==> src/rtl/std_fp_pkg.sv <==
// Shared constants, FSM state type and product-slicing helper for the fixed-point arithmetic blocks.
// Q16.16 unsigned format throughout; the multiplier keeps a (2*WIDTH+1)-bit partial-product register.
package std_fp_pkg;

  localparam int INT_WIDTH  = 16;
  localparam int FRAC_WIDTH = 16;
  localparam int WIDTH      = INT_WIDTH + FRAC_WIDTH;

  // One multiplier bit retired per cycle.
  localparam int MULT_ITERS = WIDTH;
  localparam int IDX_W      = $clog2(WIDTH);

  // Partial product: WIDTH+1 high bits keep the add carry, WIDTH low bits hold the shifting multiplier.
  localparam int P_W        = 2 * WIDTH + 1;

  typedef enum logic {
    IDLE = 1'b0,
    RUN  = 1'b1
  } state_t;

  // Drop frac_width fraction bits (round toward zero) and keep WIDTH bits (wrap on overflow).
  function automatic logic [WIDTH-1:0] fp_trunc(input logic [2*WIDTH-1:0] product,
                                                input int unsigned        frac_width);
    return WIDTH'(product >> frac_width);
  endfunction

endpackage

==> src/rtl/std_fp_mult_seq_32_16_16_if.sv <==
// go/done request bus between a Calyx-style caller and the sequential fixed-point multiplier.
// The caller holds go and the operands; the multiplier answers with a one-cycle done pulse.
interface std_fp_mult_seq_32_16_16_if;
  import std_fp_pkg::*;

  logic             go;
  logic [WIDTH-1:0] left;
  logic [WIDTH-1:0] right;
  logic [WIDTH-1:0] out;
  logic             done;

  modport master (
    output go,
    output left,
    output right,
    input  out,
    input  done
  );

  modport slave (
    input  go,
    input  left,
    input  right,
    output out,
    output done
  );

endinterface

==> src/rtl/std_fp_mult_step.sv <==
// One radix-2 shift-add step: add mcand to the high half when the current multiplier bit is set, then shift right.
// Purely combinational so an unrolled variant can chain copies of it.
module std_fp_mult_step
  import std_fp_pkg::*;
(
  input  logic [P_W-1:0]   p_i,
  input  logic [WIDTH-1:0] mcand_i,
  output logic [P_W-1:0]   p_o
);

  logic [WIDTH:0]   sum;
  logic [WIDTH-1:0] addend;

  always_comb begin
    addend = p_i[0] ? mcand_i : '0;
    // High half is always below 2^WIDTH before the add, so WIDTH+1 bits never overflow.
    sum    = p_i[P_W-1:WIDTH] + {1'b0, addend};
    p_o    = {sum, p_i[WIDTH-1:0]} >> 1;
  end

endmodule

==> src/rtl/std_fp_mult_seq_32_16_16.sv <==
// Sequential unsigned Q16.16 multiplier, one multiplier bit per cycle; done pulses 33 cycles after go (1 if an operand is 0).
// Single operation in flight; operands are sampled only on the start cycle and result holds until the next one.
module std_fp_mult_seq_32_16_16
  import std_fp_pkg::*;
(
  input  logic                        clk,
  input  logic                        reset,
  std_fp_mult_seq_32_16_16_if.slave   bus
);

  state_t           state_q, state_d;
  logic [IDX_W-1:0] idx_q,   idx_d;
  logic [WIDTH-1:0] mcand_q, mcand_d;
  logic [P_W-1:0]   p_q,     p_d;
  logic [WIDTH-1:0] out_q,   out_d;
  logic             done_q,  done_d;

  logic [P_W-1:0]   p_next;
  logic             carry_unused;

  std_fp_mult_step u_step (
    .p_i     (p_q),
    .mcand_i (mcand_q),
    .p_o     (p_next)
  );

  // After the final shift the full product sits in the low 2*WIDTH bits; the top bit is always 0.
  assign carry_unused = p_next[P_W-1];

  always_ff @(posedge clk) begin
    if (reset) begin
      state_q <= IDLE;
      idx_q   <= '0;
      mcand_q <= '0;
      p_q     <= '0;
      out_q   <= '0;
      done_q  <= 1'b0;
    end else begin
      state_q <= state_d;
      idx_q   <= idx_d;
      mcand_q <= mcand_d;
      p_q     <= p_d;
      out_q   <= out_d;
      done_q  <= done_d;
    end
  end

  always_comb begin
    state_d = state_q;
    idx_d   = idx_q;
    mcand_d = mcand_q;
    p_d     = p_q;
    out_d   = out_q;
    done_d  = 1'b0;

    case (state_q)
      IDLE: begin
        if (bus.go) begin
          if ((bus.left == '0) || (bus.right == '0)) begin
            // Zero operand: answer next cycle without iterating.
            out_d  = '0;
            done_d = 1'b1;
          end else begin
            mcand_d = bus.left;
            p_d     = {{(WIDTH + 1){1'b0}}, bus.right};
            idx_d   = '0;
            state_d = RUN;
          end
        end
      end

      RUN: begin
        p_d   = p_next;
        idx_d = idx_q + IDX_W'(1);
        if (idx_q == IDX_W'(MULT_ITERS - 1)) begin
          out_d   = fp_trunc(p_next[2*WIDTH-1:0], FRAC_WIDTH);
          done_d  = 1'b1;
          state_d = IDLE;
        end
      end

      default: begin
        state_d = IDLE;
      end
    endcase
  end

  assign bus.out  = out_q;
  assign bus.done = done_q;

endmodule

==> src/flat_wrapper.sv <==
// flat-port wrapper written by rule: the top's interface ports become plain ports
module std_fp_mult_seq_32_16_16_flat import std_fp_pkg::*;
  (clk, reset, bus_go, bus_left, bus_right, bus_out, bus_done);
  std_fp_mult_seq_32_16_16_if bus_i ();
  input  logic clk;
  input  logic reset;
  input wire logic [$bits(bus_i.go)-1:0] bus_go;
  input wire logic [$bits(bus_i.left)-1:0] bus_left;
  input wire logic [$bits(bus_i.right)-1:0] bus_right;
  output wire logic [$bits(bus_i.out)-1:0] bus_out;
  output wire logic [$bits(bus_i.done)-1:0] bus_done;
  assign bus_i.go = bus_go;
  assign bus_i.left = bus_left;
  assign bus_i.right = bus_right;
  assign bus_out = bus_i.out;
  assign bus_done = bus_i.done;
  std_fp_mult_seq_32_16_16 u_core (.clk(clk), .reset(reset), .bus(bus_i));
endmodule
==> config.mk <==
export PLATFORM = ihp-sg13g2
export DESIGN_NAME = std_fp_mult_seq_32_16_16_flat
export DESIGN_NICKNAME = d
export VERILOG_FILES = /design/src/rtl/std_fp_pkg.sv /design/src/rtl/std_fp_mult_seq_32_16_16_if.sv /design/src/rtl/std_fp_mult_step.sv /design/src/rtl/std_fp_mult_seq_32_16_16.sv /design/src/flat_wrapper.sv
export SDC_FILE = /design/constraint.sdc
export NUM_CORES = 1
export LEC_CHECK = 0
export BUFFER_PORTS_ARGS = -buffer_cell sg13g2_buf_1
export CORE_MARGIN = 18
export CORE_UTILIZATION = 45
export DETAILED_ROUTE_END_ITERATION = 16
export PLACE_DENSITY = 0.65
export SYNTH_ARGS = -nofsm -noshare
export SYNTH_HDL_FRONTEND = slang
export SYNTH_SLANG_ARGS = --single-unit
==> constraint.sdc <==
create_clock -name clk -period 2.9 [get_ports clk]
set_input_delay 0.725 -clock clk [delete_from_list [all_inputs] [get_ports clk]]
set_output_delay 0.725 -clock clk [all_outputs]
set_load 0.05 [all_outputs]
==> out/metrics.csv <==
stage;metric;value;unit
sta;setup_slack;0.454;ns
sta;fin_skew;0.0214;ns
die;start_util;0.460;
synth;synth_area_leaders;dfrbpq_1, nand2_1, a21oi_1;
clock_tree;htreeDepth;5;
sta;drv_fanout;1;
sta;worst_pin_slew;0.558;ns
critical_path;path_max_fanout;4;
grt;grt_pass1_wl;54300;um
die;coreArea;34900;sq um
grt;overflow;0;
clock_tree;cts_sinks;135;
synth;synth-main-ff-cell;dfrbpq_1;
synth;synth_cell_types;31;
clock_tree;postCtsResizedCells;0;
drt;wire_per_inst;23.9;um
synth;synth_area;16100;sq um
drt;num_vias;8373;
synth;synth_area_leader_cell;dfrbpq_1;
drt;initialDrtViolationCount;484;
critical_path;r2r_cells;12;
clock_tree;clk_pin_slew_worst_paths;0.02;ns
grt;grt.total_usage;0.0899;
critical_path;worstPathRequired;3.16;ns
critical_path;critPathSlowestCell;a221oi_1;
finish;fin_area;19200;sq um
critical_path;worst-path-buf-inv;0;
pwr;p_per_area;277;nW/um^2
place;dp_slack;0.268;ns
synth;ys.warnings.count;1;
critical_path;cp-end-kind;register;
die;die_x;225;um
place;io_buffer_count;99;
critical_path;crit_path_max_incr_delay;0.29;ns
die;dieArea;50600;sq um
critical_path;critical_path_arrival;2.70;ns
critical_path;criticalPathCategory;register to register;
critical_path;crit_path_cell_trace;a22oi_1 > or4_1 > a221oi_1 > a22oi_1 > o21ai_1 > nor2_2 > a221oi_1 > nor4_1 > or4_1 > o21ai_1 > mux2_1 > nand3b_1;
sta;finalSetupTns;0;ns
finish;synthToLayoutAreaGrowth;19.5;%
place;post_dp_cell_area;17600;sq um
clock_tree;cts_tree;built;
clock_tree;cts_hold_buffers;0;
drt;routed_wl;34200;um
pwr;vdd_drop_max;4.22;mV
place;place_congestion;0.540;
clock_tree;postCtsSetupBuffers;0;
sta;period_minus_slack;2.45;ns
flow_run;maxCapViolCount;0;
min_path;hold_class;register to register;
pwr;leakagePower;1070;nW
drt;routed_via_density;5.84;
die;pin_count;100;
min_path;min_path_cells;2;
die;die_y;225;um
sta;timing.fmax;409;MHz
sta;hold_viol_final;0;
grt;grt_max_degree;17;
drt;drcViolationCount;0;
clock_tree;cts_root_buffer;buf_8;
sta;relSlewSlack;0.777;
synth;yosysTopAreaCellShare;0.412;
pwr;design_power_total;5.31;mW
synth;yosysMostFrequentCell;nand2_1;
sta;fin_crit_sh;0.843;
critical_path;r2r_setup_slack;0.45;ns
clock_tree;clk_latency;0.38;ns
sta;grt_setup_unrepaired;false;
die;nWellTaps;0;
critical_path;path_depth;12;
finish;nNetsFinal;1495;
drt;antenna_left;0;
sta;finalMaxSlewViolations;0;
synth;syn_inst;1146;
synth;ys_ff_latch;135;
grt;grt_pass1_vias;8391;
status;outcome;finished with violations;
place;dp_hpwl;26900;um
drt;drtPass1Iterations;4;
synth;syn_area_per_cell;14.0;sq um
clock_tree;numCtsBuffers;49;
synth;yosys-top-cells-count;nand2_1, dfrbpq_1, a21oi_1;
finish;diodes;0;
clock_tree;clock_path_buffers;3;
status;violations;fanout limit;
grt;grt_antenna_before_repair;0;
synth;ys_seq_area_frac;0.412;
critical_path;start_kind;register;
sta;setup_viol;0;
critical_path;crit_family;compound AO/OA/AOI/OAI gates;
die;rows;49;
finish;drive_gt1_frac;0.0419;
## area by class of cell
type / instances / area (sq um)
Sequential cell: 135 / 6610
Tie cell: 135 / 980
Multi-Input combinational cell: 870 / 8350
Fill cell: 2009 / 15800
Timing Repair Buffer: 212 / 1570
Inverter: 25 / 136
Clock buffer: 49 / 1500
Clock inverter: 7 / 38.1
## kinds of logic after synthesis
kind of cell / Yosys count / share of synthesized area
and+or+nand+nor: 489 / 0.252
AOI/OAI and AO/OA: 288 / 0.176
buffers and inverters: 140 / 0.0679
DFF: 135 / 0.412
xor gates and xnor gates: 55 / 0.0497
muxes: 38 / 0.0429
other: 1 / 0.000452
## where the power goes
| part | internal [mW] | switching (mW) | total, mW |
|---|---|---|---|
| combinational | 0.110 | 0.207 | 0.317 |
| clock | 1.64 | 0.713 | 2.36 |
| sequential | 2.60 | 0.0410 | 2.64 |
| total | 4.35 | 0.961 | 5.31 |
## final timing paths
kind | to | from
min reg2reg | u_core.p_q[4] | u_core.p_q[5]
min | u_core.p_q[4] | u_core.p_q[5]
max reg2reg | u_core.p_q[60] | u_core.p_q[32]
max | u_core.p_q[60] | u_core.p_q[32]
## sequential cells by signal (all words and copies together) (netlist names)
name	flops
u_core.p_q	64
u_core.bus.out	32
u_core.mcand_q	32
u_core.idx_q	5
u_core.bus.done	1
u_core.state_q	1
## placed cells by master (no fill, tap or decap)
master and n:
buf_1 208, buf_16 16, nor2_2 3, nand3_1 28, nand2_1 221, buf_8 34, inv_1 32, nor4_1 21
and3_2 4, xor2_1 21, nor3_1 13, buf_4 1, o21ai_1 77, nand2b_1 12, nand4_1 17, nand3b_1 11
a22oi_1 49, a21o_1 17, mux2_1 38, or3_1 2, and2_1 20, xnor2_1 34, a21oi_1 134, or2_1 7
tiehi 135, nor2_1 103, a221oi_1 11, or4_1 5, buf_2 2, dfrbpq_1 135, and3_1 8, nor2b_1 14
## worst register-to-register path, stage by stage (launching register included)
cell      delay, ns
dfrbpq_1       0.22
a22oi_1        0.11
or4_1          0.26
a221oi_1       0.26
a22oi_1        0.13
o21ai_1        0.22
nor2_2         0.08
a221oi_1       0.29
nor4_1         0.11
or4_1          0.27
o21ai_1        0.13
mux2_1         0.18
nand3b_1       0.09
## metal layers
layer,track usage,wire length (um),vias up
Metal1,-,-,4447
Metal2,0.221,17900,3766
Metal3,0.147,15500,158
Metal4,0,841,2
Metal5,0,2,-
## metrics by stage
step	utilization	std cells	hold WS [ns]
after floorplan	-	1280	0.273
after global placement	0.505	1377	0.283
after detailed placement	0.505	1377	0.287
after CTS	0.549	1433	0.295
after global routing	0.549	1433	0.284
final	0.549	1433	0.292
(Power assumes the default switching activity.)
